--- config.mk ---
export PLATFORM = ihp-sg13g2
export DESIGN_NAME = balance_store
export DESIGN_NICKNAME = d
export VERILOG_FILES = /design/src/rtl/balance_store_pkg.sv /design/src/rtl/balance_store_topup_engine.sv /design/src/rtl/balance_store.sv
export SDC_FILE = /design/constraint.sdc
export NUM_CORES = 1
export LEC_CHECK = 0
export BUFFER_PORTS_ARGS = -buffer_cell sg13g2_buf_2
export CAP_MARGIN = 30
export CORE_UTILIZATION = 50
export DETAILED_ROUTE_END_ITERATION = 7
export PLACE_DENSITY = 0.81
export SYNTH_ARGS = -nofsm -noshare
export SYNTH_HDL_FRONTEND = slang
export SYNTH_HIERARCHICAL = 1
export SYNTH_SLANG_ARGS = --single-unit
--- constraint.sdc ---
create_clock -name clk -period 2.5 [get_ports clk]
set_input_delay 0.125 -clock clk [delete_from_list [all_inputs] [get_ports clk]]
set_output_delay 0.125 -clock clk [all_outputs]
set_load 0.05 [all_outputs]
--- src/rtl/balance_store_pkg.sv ---
// rtl/balance_store_pkg.sv - shared toll constants and top-up FSM encoding
package balance_store_pkg;

    localparam int ID_W  = 4;
    localparam int BAL_W = 8;

    localparam logic [BAL_W-1:0] TOLL_AMOUNT = 8'd50;

    typedef enum logic [1:0] {
        T_IDLE  = 2'd0,
        T_APPLY = 2'd1,
        T_DONE  = 2'd2
    } topup_state_e;

endpackage

--- src/rtl/balance_store_topup_engine.sv ---
// rtl/balance_store_topup_engine.sv - recharge handshake FSM with saturating read-modify-write
module balance_store_topup_engine
    import balance_store_pkg::*;
(
    input  logic             clk,
    input  logic             rst_n,
    input  logic             i_valid,
    output logic             o_ready,
    input  logic [ID_W-1:0]  i_id,
    input  logic [BAL_W-1:0] i_amount,
    output logic             o_done,
    output logic             o_saturated,
    input  logic             i_ctrl_we,
    input  logic [ID_W-1:0]  i_ctrl_addr,
    output logic [ID_W-1:0]  o_rd_addr,
    input  logic [BAL_W-1:0] i_rd_data,
    output logic             o_wr_en,
    output logic [ID_W-1:0]  o_wr_addr,
    output logic [BAL_W-1:0] o_wr_data
);

    topup_state_e     r_state;
    logic             r_ready;
    logic             r_done;
    logic             r_saturated;
    logic [ID_W-1:0]  r_id;
    logic [BAL_W-1:0] r_amount;

    logic [BAL_W:0]   w_sum;
    logic             w_conflict;

    // The controller owns the port: a write to our ID this cycle defers the commit.
    assign w_conflict = i_ctrl_we && (i_ctrl_addr == r_id);
    assign w_sum      = {1'b0, i_rd_data} + {1'b0, r_amount};

    assign o_rd_addr  = r_id;
    assign o_wr_addr  = r_id;
    assign o_wr_en    = (r_state == T_APPLY) && !w_conflict;
    assign o_wr_data  = w_sum[BAL_W] ? {BAL_W{1'b1}} : w_sum[BAL_W-1:0];

    assign o_ready     = r_ready;
    assign o_done      = r_done;
    assign o_saturated = r_saturated;

    always_ff @(posedge clk or negedge rst_n) begin
        if (!rst_n) begin
            r_state     <= T_IDLE;
            r_ready     <= 1'b1;
            r_done      <= 1'b0;
            r_saturated <= 1'b0;
            r_id        <= '0;
            r_amount    <= '0;
        end else begin
            r_done      <= 1'b0;
            r_saturated <= 1'b0;
            case (r_state)
                T_IDLE: begin
                    if (i_valid && r_ready) begin
                        r_id     <= i_id;
                        r_amount <= i_amount;
                        r_ready  <= 1'b0;
                        r_state  <= T_APPLY;
                    end
                end
                T_APPLY: begin
                    if (!w_conflict) begin
                        r_done      <= 1'b1;
                        r_saturated <= w_sum[BAL_W];
                        r_state     <= T_DONE;
                    end
                end
                T_DONE: begin
                    r_ready <= 1'b1;
                    r_state <= T_IDLE;
                end
                default: begin
                    r_ready <= 1'b1;
                    r_state <= T_IDLE;
                end
            endcase
        end
    end

endmodule

--- src/rtl/balance_store.sv ---
// rtl/balance_store.sv - 16x8 balance array with controller port, write-first read and top-up port
module balance_store
    import balance_store_pkg::ID_W, balance_store_pkg::BAL_W;
#(
    parameter logic [BAL_W-1:0] INIT_BALANCE = 8'd100,
    parameter logic [BAL_W-1:0] TOLL_AMOUNT  = balance_store_pkg::TOLL_AMOUNT
) (
    input  logic             clk,
    input  logic             reset,
    input  logic [ID_W-1:0]  mem_addr,
    input  logic             mem_write_enable,
    input  logic [BAL_W-1:0] data_to_mem,
    output logic [BAL_W-1:0] balance_from_mem,
    output logic             low_balance,
    input  logic             topup_valid,
    output logic             topup_ready,
    input  logic [ID_W-1:0]  topup_id,
    input  logic [BAL_W-1:0] topup_amount,
    output logic             topup_done,
    output logic             topup_saturated,
    output logic [15:0]      toll_count
);

    localparam int DEPTH = 1 << ID_W;

    logic [BAL_W-1:0] r_mem [DEPTH];
    logic [BAL_W-1:0] r_balance;
    logic             r_low;
    logic [15:0]      r_toll_count;

    logic [ID_W-1:0]  w_tu_rd_addr;
    logic             w_tu_wr_en;
    logic [ID_W-1:0]  w_tu_wr_addr;
    logic [BAL_W-1:0] w_tu_wr_data;
    logic [BAL_W-1:0] w_rd_data;

    balance_store_topup_engine u_topup (
        .clk         (clk),
        .rst_n       (reset),
        .i_valid     (topup_valid),
        .o_ready     (topup_ready),
        .i_id        (topup_id),
        .i_amount    (topup_amount),
        .o_done      (topup_done),
        .o_saturated (topup_saturated),
        .i_ctrl_we   (mem_write_enable),
        .i_ctrl_addr (mem_addr),
        .o_rd_addr   (w_tu_rd_addr),
        .i_rd_data   (r_mem[w_tu_rd_addr]),
        .o_wr_en     (w_tu_wr_en),
        .o_wr_addr   (w_tu_wr_addr),
        .o_wr_data   (w_tu_wr_data)
    );

    // Write-first: either port's same-cycle write to the read address is forwarded.
    always_comb begin
        w_rd_data = r_mem[mem_addr];
        if (mem_write_enable) begin
            w_rd_data = data_to_mem;
        end else if (w_tu_wr_en && (w_tu_wr_addr == mem_addr)) begin
            w_rd_data = w_tu_wr_data;
        end
    end

    always_ff @(posedge clk or negedge reset) begin
        if (!reset) begin
            for (int i = 0; i < DEPTH; i++) begin
                r_mem[i] <= INIT_BALANCE;
            end
        end else begin
            if (mem_write_enable) begin
                r_mem[mem_addr] <= data_to_mem;
            end
            if (w_tu_wr_en) begin
                r_mem[w_tu_wr_addr] <= w_tu_wr_data;
            end
        end
    end

    always_ff @(posedge clk or negedge reset) begin
        if (!reset) begin
            r_balance    <= INIT_BALANCE;
            r_low        <= (INIT_BALANCE < TOLL_AMOUNT);
            r_toll_count <= '0;
        end else begin
            r_balance <= w_rd_data;
            r_low     <= (w_rd_data < TOLL_AMOUNT);
            if (mem_write_enable && (r_toll_count != 16'hFFFF)) begin
                r_toll_count <= r_toll_count + 16'd1;
            end
        end
    end

    assign balance_from_mem = r_balance;
    assign low_balance      = r_low;
    assign toll_count       = r_toll_count;

endmodule
**Word-level counts from Yosys, hierarchy flattened**

Index checks and enable logic that the tools add are counted.

- Bits of input ports: 28
- Register bits: 170
- Logic and storage cells: 79
- Output and inout bits: 28

- Bitwise logic cells: 3
- Equality and inequality tests: 6
- Add/sub/neg operators: 2
- Magnitude comparators: 5
- Multiplexer cells: 26
- Reductions and logical operators: 12

Operator list:

| kind | number |
|---|---|
| 128-bit bitwise mux | 2 |
| 128-bit 2-to-1 mux | 2 |
| 8-bit 2-to-1 mux | 9 |
| 8-bit binary-select mux with 4-bit select | 2 |
| 8-bit demux with 4-bit select | 2 |
| 16-bit by 1-bit adder with 16-bit output, second input constant | 1 |
| 16-bit != test, second input constant | 1 |
| 5-bit >= comparator, second input constant | 2 |
| 5-bit by 1-bit less-than comparator with 1-bit output, second input constant | 2 |
| 4-bit NOT with 5-bit output | 2 |
| 8-bit by 8-bit adder with 9-bit output | 1 |
| 4-bit == test | 2 |
| 8-bit by 6-bit less-than comparator with 1-bit output, second input constant | 1 |
| 1-bit logical AND | 7 |
| 2-bit AND reduction | 3 |
| 1-bit 2-to-1 mux | 5 |
| 2-bit 2-to-1 mux | 2 |
| 2-bit one-hot mux with 2 select lines | 1 |
| 2-bit by 1-bit == test with 1-bit output, second input constant | 1 |
| 2-bit zero test | 1 |
| 2-bit by 1-bit != test with 1-bit output, second input constant | 1 |
| 2-bit != test, second input constant | 1 |
| 1-bit one-hot mux with 2 select lines | 1 |
| 1-bit zero test | 1 |
| 1-bit NOT | 1 |

**Logic depth before layout (Yosys ltp)**

Gate-level depths: netlist (run 1).

- Word-level depth: 9
- Mapped depth: 16
- Depth with buffers taken out: 13

**By module**

Netlist (run 1), hierarchy kept.

Modules (own cells, without submodules):

| module | area each (µm²) | cells each | instances | seq. area each (µm²) |
|---|---|---|---|---|
| balance_store | 17,643.2 | 912 | 1 | 7,495.3 |
| balance_store_topup_engine | 2,037.4 | 128 | 1 | 832.8 |

**Worst setup path after synthesis (run 1)**

No wires, ideal clock.

- Kind: reg-to-reg
- From: register u_topup.r_id[0], in the netlist u_topup/o_rd_addr[0]
- To: register r_low, in the netlist low_balance
- Setup slack: -0.055 ns
- Arrival time: 2.417 ns
- Clock period less this slack: 2.555 ns
- Data required time: 2.362 ns
- Cell stages (with the launch flop): 16
- Setup time: 0.138 ns
- Buffers on the path: 3
- Path through: dfrbpq_1 buf_1 buf_2 mux4_1 mux4_1 a21o_1 a21o_1 o21ai_1 a21oi_2 a21oi_2 nand2_1 buf_1 nor2b_1 a221oi_1 nand3b_1 a221oi_1

- Word-level cells in the longest chain between the ends: 9
- Elaborated cells on any way between the ends: 15
- Classes of those cells: 1 x add/sub; 1 x order compare; 2 x eq/ne; 6 x mux; 1 x bitwise; 4 x reduce/logical

Ends and longest elaborated chain:

| what | line | text |
|---|---|---|
| start, declared | balance_store_topup_engine.sv:26 | `logic [ID_W-1:0] r_id;` |
| start signal, assigned | balance_store_topup_engine.sv:59 | `r_id <= i_id;` |
| 4-bit NOT with 5-bit output (not written as such) | balance_store.sv:49 | `.i_rd_data (r_mem[w_tu_rd_addr]),` |
| 8-bit binary-select mux with 4-bit select | balance_store.sv:49 |  |
| 8-bit 2-to-1 mux (not written as such) (2 in a row) | balance_store.sv:49 |  |
| 8-bit by 8-bit adder with 9-bit output | balance_store_topup_engine.sv:34 | `assign w_sum = {1'b0, i_rd_data} + {1'b0, r_amount};` |
| 8-bit 2-to-1 mux | balance_store_topup_engine.sv:39 | `assign o_wr_data = w_sum[BAL_W] ? {BAL_W{1'b1}} : w_sum[BAL_W-1:0];` |
| via w_tu_wr_data[1] | balance_store.sv:34 | `logic [BAL_W-1:0] w_tu_wr_data;` |
| 8-bit 2-to-1 mux | balance_store.sv:60 | `end else if (w_tu_wr_en && (w_tu_wr_addr == mem_addr)) begin` |
| 8-bit 2-to-1 mux | balance_store.sv:58 | `if (mem_write_enable) begin` |
| 8-bit by 6-bit less-than comparator with 1-bit output | balance_store.sv:87 | `r_low <= (w_rd_data < TOLL_AMOUNT);` |
| end signal, assigned | balance_store.sv:83 | `r_low <= (INIT_BALANCE < TOLL_AMOUNT);` |
| end signal, assigned | balance_store.sv:87 |  |
| end, declared | balance_store.sv:28 | `logic r_low;` |

The timed path passes the listed nets, and every way through them passes these cells. The select of a mux whose other input is x is not followed.
A chain may end at the register's enable or synchronous reset.

**Final worst setup path (run 1)**

Ends and elaborated chain as after synthesis.

==> results by group, run 1 <==
Pwr
  – P_sw: 5.43 mW
  – Internal power: 10.4 mW
  – Pwr dens: 713 nW/um^2
  – Static Leak: 1210 nW
  – VDD IR max: 27300 uV
  – Combinational power share: 0.433
  – Power share of the clock group: 0.179
  – Switching portion of total power: 0.342
  – Reg power frac: 0.388

Detailed routing
  – DR pass1 iterations: 4
  – DRT Wirelength: between 40000 and 50000 um
  – Drt wl/cell: approximately 35 um
  – Routed Antenna Nets: 0
  – Iteration-0 DRC Markers: slightly below 700
  – DR DRC count: 0
  – Vias per std cell: around 7.3
  – Via count: ~9000

Worst setup path
  – WS Path Type: flop to flop
  – Cell family with most CP delay: compound AO/OA/AOI/OAI gates
  – CP most frequent cell: a221oi_1
  – CP peak stage delay: 0.28 ns
  – RR Endpoint: low_balance$_DFF_PN0_
  – R2r worst-path depth: 14
  – Crit-path max FO: 6
  – Critical Path Slowest Stage Cell: mux4_1
  – Crit path required time: 2.73 ns
  – End of the critical path: low_balance$_DFF_PN0_
  – R2r setup slk: -0.03 ns
  – Crit-path cells: buf_8 > mux4_1 > mux4_1 > a21o_1 > a21o_1 > o21ai_1 > a21oi_2 > a21oi_2 > buf_2 > nand2_2 > nor2b_1 > a221oi_1 > a221oi_1 > a221oi_1
  – CP startpoint: u_topup/o_rd_addr[0]$_DFFE_PN0P_
  – Critical path launch point type: flop
  – Critical path arrival: 2.76 ns
  – CP endpoint kind: flop
  – CP Depth: 14
  – R2R Path Start: u_topup/o_rd_addr[0]$_DFFE_PN0P_
  – WP buf/inv: 2

GRT
  – Vias in the first global route: 8865
  – Largest net degree at the start of global routing: 17
  – Initial antenna violation count: 0
  – Metal2 Use GR: 0.246
  – GR Util All Layers: 0.101
  – First-pass GRT wire length: 64200 um
  – Metal4 global-route usage: 0.00416
  – GR peak layer: Metal2
  – Total grt overflow: 0
  – Metal3 usage: 0.163

STA
  – Final hold vios: 0
  – Max-fanout violation count: 1
  – Slew Viols, Final: 0
  – Crit path time final: 2.53 ns
  – Max frequency: between 0.3 and 0.4 GHz
  – Worst Slack Setup Final: -0.0341 ns
  – Slew headroom: 0.806
  – Tcrit/Tclk final: 1.01
  – Least-Margin Pin Slew: 0.486 ns
  – RSZ-0062 raised after global routing: true
  – Final setup viols: 1
  – Final Skew: 0.0136 ns

Synthesis
  – Seq cells post-synth: between 150 and 200
  – Leading area contributor after synthesis: dfrbpq_1
  – Register area share after synthesis: 0.423
  – Post-synthesis net count: 1068
  – Synth Cell Area: about 20000 um^2
  – Synthesis warning total: 4
  – Synth top area share: 0.423
  – Prevailing post-synth register cell: dfrbpq_1
  – Count of cell types in the netlist: 38
  – Syn Area/Cell: 18.9 um^2
  – Syn Inst Count: 1040
  – Main area contributors after synthesis: dfrbpq_1 (42%), mux4_1 (15%), mux2_1 (11%)

Clock network
  – H-Tree Depth: 5
  – Max Root-Sink Buffers: 3
  – Reg clk slew, reported paths: 0.03 ns
  – Inserted Clock Buffers: 49
  – Clock latency on the worst-skew pair: 0.38 ns
  – Total clock sinks: 170
  – TritonCTS clock tree: built
  – Clock root buffer: buf_8

Placement
  – Pre-CTS worst setup slack: -0.0663 ns
  – # port buffers: 55
  – Routability cong.: 0.516
  – Post-DP HPWL: 31900 um
  – Placed cell count: 1141

Die
  – # rows: 52
  – # Taps: 0
  – Die area: 54500 um^2
  – I/O pin cnt: 56
  – DIE HEIGHT: 233 um
  – CORE AREA: 38900 um^2
  – Initial Util: 0.506
  – Die Width: 233 um

Worst hold path
  – Min-delay worst type: input pin to flop

Final layout
  – Nets: 1251
  – Finished Layout Cells: 1231
  – ANT cells: 0
  – Sequential standard cell area: 8330 um^2
  – Layout cell share with drive strength beyond 1: 0.135
  – Fillers: 1905
  – Multi-input logic area: around 10000 um^2
  – Area grow syn2layout: 13.2%

Flow run
  – Max-cap viol count: 0

Outcome
  – Failing checks: max-fanout violations, negative setup slack
  – Status: complete, but fails checks
==> synthesized netlist by cell type (5+ instances only) <==
master and n:
nor2b_1 43, buf_4 5, nor2_2 7, mux2_1 123, a221oi_1 8, nor2_1 61
nor3_2 5, and2_1 7, a21oi_2 5, mux4_1 75, o21ai_1 87, a21oi_1 81
nor3_1 5, buf_1 69, nand4_1 5, buf_8 8, dfrbpq_1 170, xor2_1 14
a21o_1 7, nand2b_1 15, buf_2 24, a22oi_1 7, nand2_1 107, inv_1 31
xnor2_1 14, nand3b_1 6, nand3_1 22, or2_1 8
==> worst min-delay path, delay by kind of cell <==
kind                   cells  cell delay (ns)
and+or+nand+nor            1             0.04
AOI/OAI and AO/OA          2             0.11
buffers and inverters      1             0.09
==> power by group through the flow <==
stage | combinational [mW] | clock [mW] | sequential (mW)
2_1_floorplan | 4.66 | 0 | 5.95
3_3_place_gp | 6.16 | 0 | 6.11
3_5_place_dp | 6.34 | 0 | 6.16
4_1_cts | 6.44 | 2.83 | 6.14
5_1_grt | 7.39 | 2.96 | 6.26
6_report | 6.88 | 2.83 | 6.16
==> cells by family (layout without fill, tap and decap cells) <==
| group | count (synthesis) | after routing | synth area share |
|---|---|---|---|
| simple gates | 306 | 306 | 0.134 |
| flops | 170 | 170 | 0.423 |
| mux | 201 | 201 | 0.262 |
| xor+xnor | 28 | 28 | 0.0207 |
| compound gates | 195 | 195 | 0.0954 |
| buf+inv | 140 | 331 | 0.0653 |
==> what timing repair did <==
item | 4_1_cts | 5_1_grt
hold buffers | 14 | 0
gates cloned | 0 | 0
pin swaps | 3 | 11
setup endpoints to repair | 1 | 50
setup buffers | 2 | 15
resized for setup | 1 | 16
hold endpoints to repair | 15 | 0
==> metrics by stage <==
| stage | utilization | total power [mW] | instance area (um^2) | setup TNS (ns) | hold slack [ns] |
|---|---|---|---|---|---|
| global route | 0.573 | 16.6 | 22300 | -0.717 | 0.0273 |
| finish | 0.573 | 15.9 | 22300 | -0.0341 | 0.0319 |
| floorplan | - | 10.6 | 19700 | 0 | 0.222 |
| global placement | 0.522 | 12.3 | 20300 | 0 | 0.278 |
| detailed placement | 0.522 | 12.5 | 20300 | -0.0663 | 0.281 |
| CTS | 0.569 | 15.4 | 22100 | 0 | 0.0161 |
==> state kept, by name, indices dropped and copies added, names as in the netlist <==
signal	cells
u_topup/o_rd_addr	4
r_mem	128
u_topup/o_done	1
u_topup/o_saturated	1
u_topup/o_ready	1
u_topup/r_amount	8
toll_count	16
balance_from_mem	8
u_topup/r_state	2
low_balance	1
==> layer usage <==
layer | part of all wire | routed length, um | vias up
Metal3 | 0.45 | 19000 | 402
Metal2 | 0.49 | 20700 | 4279
Metal1 | - | - | 4269
Metal5 | 0.0021 | 88 | -
Metal4 | 0.063 | 2690 | 11
==> cell usage in the layout (no fill, tap or decap), types with 8 or more instances in the layout <==
cell type and n:
nor2_1 61, nand3_1 22, a221oi_1 8, buf_8 38
nand2_1 104, inv_1 40, or2_1 8, buf_2 73
a21oi_1 80, nor2b_1 43, dfrbpq_1 169, xor2_1 14
buf_1 143, o21ai_1 87, nand2b_1 15, mux2_1 123
buf_16 16, mux4_1 75, xnor2_1 14, dlygate4sd3_1 14
==> layout make-up <==
| cell class | instances | area share |
|---|---|---|
| multi-input cells | 730 | 0.453 |
| clock buffers | 49 | 0.0675 |
| clock inverters | 10 | 0.00244 |
| inverters | 31 | 0.00766 |
| repair buffers | 241 | 0.0958 |
| flip-flops and latches | 170 | 0.374 |
==> worst min path at each step <==
stage | startpoint | endpoint | slack (ns) | cells after the start
3_3_place_gp | toll_count[5]$_DFFE_PN0P_ | toll_count[5]$_DFFE_PN0P_ | 0.28 | 1
4_1_cts | data_to_mem[2] | r_mem[18]$_DFF_PN1_ | 0.02 | 4
3_5_place_dp | toll_count[10]$_DFFE_PN0P_ | toll_count[10]$_DFFE_PN0P_ | 0.28 | 1
6_report | data_to_mem[6] | r_mem[62]$_DFF_PN1_ | 0.03 | 4
2_1_floorplan | reset | balance_from_mem[0]$_DFF_PN0_ | 0.22 | 0
5_1_grt | data_to_mem[7] | r_mem[63]$_DFF_PN0_ | 0.03 | 3
Power figures use the tool's default switching activity.
==> run 2: changes to the inputs <==
CORE_ASPECT_RATIO = 0.7   (was default)
==> run 2 against run 1 <==
Effect of this change: worst hold slack about the same; cell count decreased by 0.24%; first-iteration DRC count increased by 4.4%; sequential power increased by 0.6%; global-route usage increased by 0.86 points; critical endpoint unchanged; utilization increased by 0.47 points; the flow finishes with violations (max-fanout violations); clock skew about the same; count of clock-buffer cells in the layout unchanged; total power increased by 0.82%; non-clock buffer count decreased by 3.
==> results by group, run 2 (synthesis results as in run 1) <==
Worst hold path
  – Min-delay worst type: input pin to flop (unchanged)
  – Hold path depth: 4 (unchanged)
  – Hold EP: r_mem[111]$_DFF_PN0_ (was r_mem[62]$_DFF_PN1_)
  – HP Start: data_to_mem[7] (was data_to_mem[6])

Detailed routing
  – DR pass1 iterations: 5 (was 4)
  – Via count: 8828 (was 8961)
  – DR DRC count: 0 (unchanged)
  – Metal4 routed WL: 1570 um (was 2690 um)
  – Iteration-0 DRC Markers: 713 (was 683)
  – Metal3 WL post-DR: 24500 um (was 19000 um)
  – Routed Antenna Nets: 0 (unchanged)
  – Drt wl/cell: 37.2 um (was 34.5 um)
  – Max layer used: Metal5 (unchanged)
  – Metal2 WL: 19500 um (was 20700 um)
  – DRT Wirelength: 45700 um (was 42500 um)
  – Vias per std cell: 7.19 (was 7.28)

Outcome
  – Status: complete, but fails checks (unchanged)
  – Failing checks: max-fanout violations (was max-fanout violations, negative setup slack)

Final layout
  – Multi-input logic area: 10100 um^2 (about the same)
  – Finished Layout Cells: 1228 (was 1231)
  – ANT cells: 0 (unchanged)
  – Most frequent cells in the layout: dfrbpq_1 (169), buf_1 (140), mux2_1 (123) (was dfrbpq_1 (169), buf_1 (143), mux2_1 (123))
  – Layout cell share with drive strength beyond 1: 0.133 (was 0.135)
  – Area grow syn2layout: 12.9% (was 13.2%)
  – Fillers: 1878 (was 1905)
  – Largest Register: r_mem (unchanged)
  – Commonest non-fill, non-tap cell in the layout: dfrbpq_1 (unchanged)
  – Final Cell Area: 22200 um^2 (was 22300 um^2)
  – Sequential standard cell area: 8330 um^2 (unchanged)
  – Nets: 1248 (was 1251)
  – Max reg flops: 128 (unchanged)

Worst setup path
  – R2r setup slk: 0.09 ns (was -0.03 ns)
  – Crit path required time: 2.74 ns (was 2.73 ns)
  – Critical path arrival: 2.65 ns (was 2.76 ns)
  – Critical Path Slowest Stage Cell: dfrbpq_1 (was mux4_1)
  – CP endpoint kind: flop (unchanged)
  – R2r worst-path depth: 14 (unchanged)
  – CP most frequent cell: a221oi_1 (unchanged)
  – Critical path launch point type: flop (unchanged)
  – Crit-path max FO: 7 (was 6)
  – Crit-path cells: buf_8 > buf_2 > mux4_1 > mux4_1 > inv_1 > nor2b_1 > o21ai_1 > inv_1 > a21oi_2 > nand2_1 > nor2b_1 > a221oi_1 > a221oi_1 > a221oi_1 (was buf_8 > mux4_1 > mux4_1 > a21o_1 > a21o_1 > o21ai_1 > a21oi_2 > a21oi_2 > buf_2 > nand2_2 > nor2b_1 > a221oi_1 > a221oi_1 > a221oi_1)
  – WS Path Type: flop to flop (unchanged)
  – CP peak stage delay: 0.23 ns (was 0.28 ns)
  – R2R Path Start: u_topup/o_rd_addr[2]$_DFFE_PN0P_ (was u_topup/o_rd_addr[0]$_DFFE_PN0P_)
  – RR Endpoint: low_balance$_DFF_PN0_ (unchanged)

Placement
  – # port buffers: 55 (unchanged)
  – Placed cell count: 1145 (was 1141)
  – Routability cong.: 0.515 (was 0.516)
  – Placed Area: 20300 um^2 (about the same)
  – Post-DP HPWL: 34600 um (was 31900 um)

STA
  – RSZ-0062 raised after global routing: false (was true)
  – Max frequency: 0.415 GHz (was 0.395 GHz)
  – Max-fanout violation count: 1 (unchanged)
  – Final Skew: 0.0137 ns (was 0.0136 ns)
  – Slew Viols, Final: 0 (unchanged)
  – Crit path time final: 2.41 ns (was 2.53 ns)
  – Final setup viols: 0 (was 1)
  – TNS Setup: 0 ns (was -0.0341 ns)
  – Tcrit/Tclk final: 0.964 (was 1.01)
  – Slew headroom: 0.751 (was 0.806)
  – Least-Margin Pin Slew: 0.624 ns (was 0.486 ns)
  – Final hold vios: 0 (unchanged)

GRT
  – Largest net degree at the start of global routing: 17 (unchanged)
  – Vias in the first global route: 9066 (was 8865)
  – Initial antenna violation count: 0 (unchanged)
  – First-pass GRT wire length: 68100 um (was 64200 um)
  – Total grt overflow: 0 (unchanged)
  – GR Util All Layers: 0.110 (was 0.101)

Die
  – # rows: 43 (was 52)
  – DIE HEIGHT: 201 um (was 233 um)
  – # Taps: 0 (unchanged)
  – Die Width: 272 um (was 233 um)
  – Die area: 54700 um^2 (was 54500 um^2)
  – Initial Util: 0.512 (was 0.506)
  – I/O pin cnt: 56 (unchanged)
  – CORE AREA: 38500 um^2 (was 38900 um^2)

Clock network
  – Clock root buffer: buf_8 (unchanged)
  – H-Tree Depth: 5 (unchanged)
  – Total clock sinks: 170 (unchanged)
  – Reg clk slew, reported paths: 0.03 ns (about the same)
  – Inserted Clock Buffers: 49 (unchanged)
  – Max Root-Sink Buffers: 3 (unchanged)
  – Clock latency on the worst-skew pair: 0.38 ns (about the same)
  – TritonCTS clock tree: built (unchanged)

Pwr
  – Pwr dens: 720 nW/um^2 (was 713 nW/um^2)
  – VDD IR max: 16200 uV (was 27300 uV)
  – Static Leak: 1190 nW (was 1210 nW)

Flow run
  – Max-cap viol count: 0 (unchanged)
-- run 2: critical path: cells and delay by family (launching register included) --
kind / cells / cell delay, ns
AOI/OAI and AO/OA: 5 / 0.82
buffers and inverters: 4 / 0.50
DFF: 1 / 0.23
muxes: 2 / 0.43
and+or+nand+nor: 3 / 0.29
-- run 2: repair_timing --
item	in CTS	in global routing
endpoints found under the hold margin	15	0
hold buffers	13	0
gates resized for setup	0	7
setup buffers	0	11
endpoints found under the setup margin	0	69
-- run 2: layer usage --
metal   up-vias  global-route usage
Metal5        -                   0
Metal4       24             0.00112
Metal3      307               0.212
Metal2     4237               0.226
Metal1     4260                   -
-- run 2: how the worst max path moves through the flow --
stage | slack [ns] | endpoint | from
2_1_floorplan | 0.03 | low_balance$_DFF_PN0_ | u_topup/o_rd_addr[0]$_DFFE_PN0P_
3_3_place_gp | 0.13 | low_balance$_DFF_PN0_ | u_topup/o_rd_addr[2]$_DFFE_PN0P_
3_5_place_dp | 0.08 | r_mem[107]$_DFF_PN0_ | u_topup/o_rd_addr[2]$_DFFE_PN0P_
4_1_cts | 0.04 | r_mem[107]$_DFF_PN0_ | u_topup/o_rd_addr[2]$_DFFE_PN0P_
5_1_grt | 0.008 | r_mem[107]$_DFF_PN0_ | u_topup/o_rd_addr[2]$_DFFE_PN0P_
6_report | 0.09 | low_balance$_DFF_PN0_ | u_topup/o_rd_addr[2]$_DFFE_PN0P_
-- run 2: area by class of cell --
cell class,instances,area share
clock buffer,49,0.0677
clock inverter,10,0.00245
inverter,31,0.00759
multi-input combinational,730,0.453
sequential,170,0.375
timing repair buffer,238,0.0943
-- run 2: through the flow --
step	total power [mW]	hold WS [ns]	setup slack [ns]	utilization
2_1_floorplan	10.6	0.222	0.0254	-
3_3_place_gp	12.5	0.278	0.125	0.529
3_5_place_dp	12.7	0.290	0.0822	0.529
4_1_cts	15.6	0.0157	0.0442	0.575
5_1_grt	16.6	0.0177	0.00795	0.578
6_report	16.0	0.0323	0.0902	0.578
-- run 2: power by group --
part           total [mW]  switching [mW]  internal, mW
clock                2.85           0.935          1.91
combinational        6.95            3.85          3.10
sequential           6.20           0.837          5.37
==> run 3: changes to the inputs <==
GPL_ROUTABILITY_DRIVEN = 1   (was default)
PLACE_DENSITY = 0.79   (was 0.81)
clock period = 2.6 ns   (was 2.5 ns; I/O delays follow)
==> run 3 against run 2 <==
Effect of this change: cell count down 0.49%; sequential share of layout area increased by 0.095 points; setup slack worse by 0.0048 ns; the flow still finishes with violations (max-fanout violations); design area is 0.25% lower; clock skew is 0.0020 ns lower; largest cell class unchanged; highest routed layer unchanged; maximum frequency decreased by 4.2%; worst hold slack better by 0.0055 ns.
==> results by group, run 3 (synthesis results as in run 1) <==
Detailed routing
  – Iteration-0 DRC Markers: 649 (was 713)
  – Routed Antenna Nets: 0 (unchanged)
  – Drt wl/cell: 37.6 um (was 37.2 um)
  – Via count: 8866 (was 8828)
  – DR pass1 iterations: 5 (unchanged)
  – DRT Wirelength: 45900 um (was 45700 um)
  – DR DRC count: 0 (unchanged)
  – Vias per std cell: 7.26 (was 7.19)

Final layout
  – Fillers: 1876 (was 1878)
  – Nets: 1242 (was 1248)
  – ANT cells: 0 (unchanged)
  – Most frequent cells in the layout: dfrbpq_1 (169), buf_1 (141), mux2_1 (123) (was dfrbpq_1 (169), buf_1 (140), mux2_1 (123))
  – Sequential standard cell area: 8330 um^2 (unchanged)
  – Multi-input logic area: 10100 um^2 (about the same)
  – Area grow syn2layout: 12.6% (was 12.9%)
  – Largest Register: r_mem (unchanged)
  – Final Cell Area: 22200 um^2 (about the same)
  – Layout cell share with drive strength beyond 1: 0.128 (was 0.133)
  – Max reg flops: 128 (unchanged)
  – Commonest non-fill, non-tap cell in the layout: dfrbpq_1 (unchanged)
  – Post-layout util: 0.576 (was 0.578)

STA
  – Worst Slack Setup Final: 0.0854 ns (was 0.0902 ns)
  – Final Skew: 0.0117 ns (was 0.0137 ns)
  – Max-fanout violation count: 1 (unchanged)
  – Crit path time final: 2.51 ns (was 2.41 ns)
  – Hold Slack: 0.0378 ns (was 0.0323 ns)
  – Least-Margin Pin Slew: 0.611 ns (was 0.624 ns)
  – RSZ-0062 raised after global routing: true (was false)
  – Tcrit/Tclk final: 0.967 (was 0.964)
  – Slew Viols, Final: 0 (unchanged)
  – Final setup viols: 0 (unchanged)
  – Final hold vios: 0 (unchanged)
  – Slew headroom: 0.756 (was 0.751)
  – Max frequency: 0.398 GHz (was 0.415 GHz)

Outcome
  – Status: complete, but fails checks (unchanged)
  – Failing checks: max-fanout violations (unchanged)

Pwr
  – Static Leak: 1200 nW (was 1190 nW)
  – Reg power frac: 0.389 (was 0.388)
  – Switching portion of total power: 0.353 (was 0.351)
  – Power share of the clock group: 0.179 (was 0.178)
  – Combinational power share: 0.432 (was 0.435)
  – Pwr dens: 692 nW/um^2 (was 720 nW/um^2)
  – P_sw: 5.41 mW (was 5.62 mW)
  – VDD IR max: 9090 uV (was 16200 uV)
  – Overall Power: 15.3 mW (was 16.0 mW)
  – Internal power: 9.92 mW (was 10.4 mW)

Placement
  – Post-DP HPWL: 34900 um (was 34600 um)
  – Routability cong.: 0.548 (was 0.515)
  – Pre-CTS worst setup slack: 0.0792 ns (was 0.0822 ns)
  – # port buffers: 55 (unchanged)
  – Placed Area: 20400 um^2 (was 20300 um^2)

Worst setup path
  – CP peak stage delay: 0.30 ns (was 0.23 ns)
  – Critical path arrival: 2.74 ns (was 2.65 ns)
  – Critical Path Slowest Stage Cell: mux4_1 (was dfrbpq_1)
  – CP endpoint kind: flop (unchanged)
  – R2r worst-path depth: 13 (was 14)
  – Crit-path max FO: 8 (was 7)
  – Cell family with most CP delay: compound AO/OA/AOI/OAI gates (unchanged)
  – Crit path required time: 2.82 ns (was 2.74 ns)
  – CP Depth: 13 (was 14)
  – Critical path launch point type: flop (unchanged)
  – Crit-path cells: buf_8 > buf_4 > mux4_1 > mux4_1 > a21o_1 > o21ai_1 > a21oi_2 > a21oi_2 > nand2_1 > nor2b_1 > a221oi_1 > nand3b_1 > a221oi_1 (was buf_8 > buf_2 > mux4_1 > mux4_1 > inv_1 > nor2b_1 > o21ai_1 > inv_1 > a21oi_2 > nand2_1 > nor2b_1 > a221oi_1 > a221oi_1 > a221oi_1)
  – WS Path Type: flop to flop (unchanged)
  – WP buf/inv: 2 (was 4)

GRT
  – GR Util All Layers: 0.110 (about the same)
  – Metal4 global-route usage: 0.00112 (unchanged)
  – Total grt overflow: 0 (unchanged)
  – First-pass GRT wire length: 68200 um (was 68100 um)
  – Largest net degree at the start of global routing: 17 (unchanged)
  – Initial antenna violation count: 0 (unchanged)
  – GR peak layer: Metal2 (unchanged)
  – Vias in the first global route: 8872 (was 9066)
  – Metal3 usage: 0.207 (was 0.212)
  – Metal2 Use GR: 0.233 (was 0.226)

Clock network
  – Inserted Clock Buffers: 49 (unchanged)
  – Total clock sinks: 170 (unchanged)
  – H-Tree Depth: 5 (unchanged)
  – TritonCTS clock tree: built (unchanged)
  – Max Root-Sink Buffers: 3 (unchanged)
  – Clock root buffer: buf_8 (unchanged)
  – Clock latency on the worst-skew pair: 0.38 ns (about the same)
  – Reg clk slew, reported paths: 0.03 ns (about the same)

Die
  – I/O pin cnt: 56 (unchanged)
  – # rows: 43 (unchanged)
  – Initial Util: 0.512 (unchanged)
  – Die Width: 272 um (unchanged)
  – DIE HEIGHT: 201 um (unchanged)
  – CORE AREA: 38500 um^2 (unchanged)
  – # Taps: 0 (unchanged)
  – Die area: 54700 um^2 (unchanged)

Worst hold path
  – Min-delay worst type: input pin to asynchronous set/reset pin (was input pin to flop)

Flow run
  – Max-cap viol count: 0 (unchanged)
-- run 3: what timing repair did --
item / in CTS / in global routing
endpoints found under the setup margin: 0 / 22
resized for setup: 0 / 4
endpoints found under the hold margin: 14 / 0
hold buffers: 13 / 0
setup buffers: 0 / 2
-- run 3: cell type report --
type,count,share of cell area
clock buffers,49,0.0679
inverters,31,0.00761
multi-input cells,730,0.454
flip-flops and latches,170,0.376
repair buffers,232,0.0919
clock inverters,10,0.00246
-- run 3: layer usage --
| metal | vias up | wire length, um |
|---|---|---|
| Metal1 | 4252 | - |
| Metal2 | 4193 | 19900 |
| Metal3 | 396 | 23800 |
| Metal4 | 25 | 2030 |
| Metal5 | - | 201 |
-- run 3: worst paths after layout --
kind                                                  startpoint                         end  slack [ns]
worst max register to register  u_topup/o_rd_addr[0]$_DFFE_PN0P_       low_balance$_DFF_PN0_        0.09
worst min-delay path                                       reset         r_mem[24]$_DFF_PN0_        0.04
worst max-delay path            u_topup/o_rd_addr[0]$_DFFE_PN0P_       low_balance$_DFF_PN0_        0.09
max in group asynchronous                                  reset         r_mem[53]$_DFF_PN1_        1.74
worst min register to register        toll_count[10]$_DFFE_PN0P_  toll_count[10]$_DFFE_PN0P_        0.29
min in group clk                                  data_to_mem[5]         r_mem[85]$_DFF_PN1_        0.04
-- run 3: power by group through the flow --
stage	combinational, mW	sequential (mW)	clock, mW
after floorplan	4.45	5.72	0
after global placement	6.13	5.90	0
after detailed placement	6.30	5.93	0
after CTS	6.41	5.93	2.74
after global routing	7.00	6.05	2.86
final	6.62	5.96	2.74
-- run 3: worst reg2reg max path, stage delays in order, from the launching register on --
cell and delay [ns]:
dfrbpq_1 0.20, buf_8 0.12, buf_4 0.17, mux4_1 0.25, mux4_1 0.30, a21o_1 0.18
o21ai_1 0.17, a21oi_2 0.12, a21oi_2 0.16, nand2_1 0.11, nor2b_1 0.10, a221oi_1 0.19
nand3b_1 0.13, a221oi_1 0.16
-- run 3: per-stage QoR --
stage          std cells  setup TNS (ns)
6_report            1222               0
3_5_place_dp        1148               0
3_3_place_gp        1148               0
5_1_grt             1222         -0.0249
2_1_floorplan       1040               0
4_1_cts             1220               0
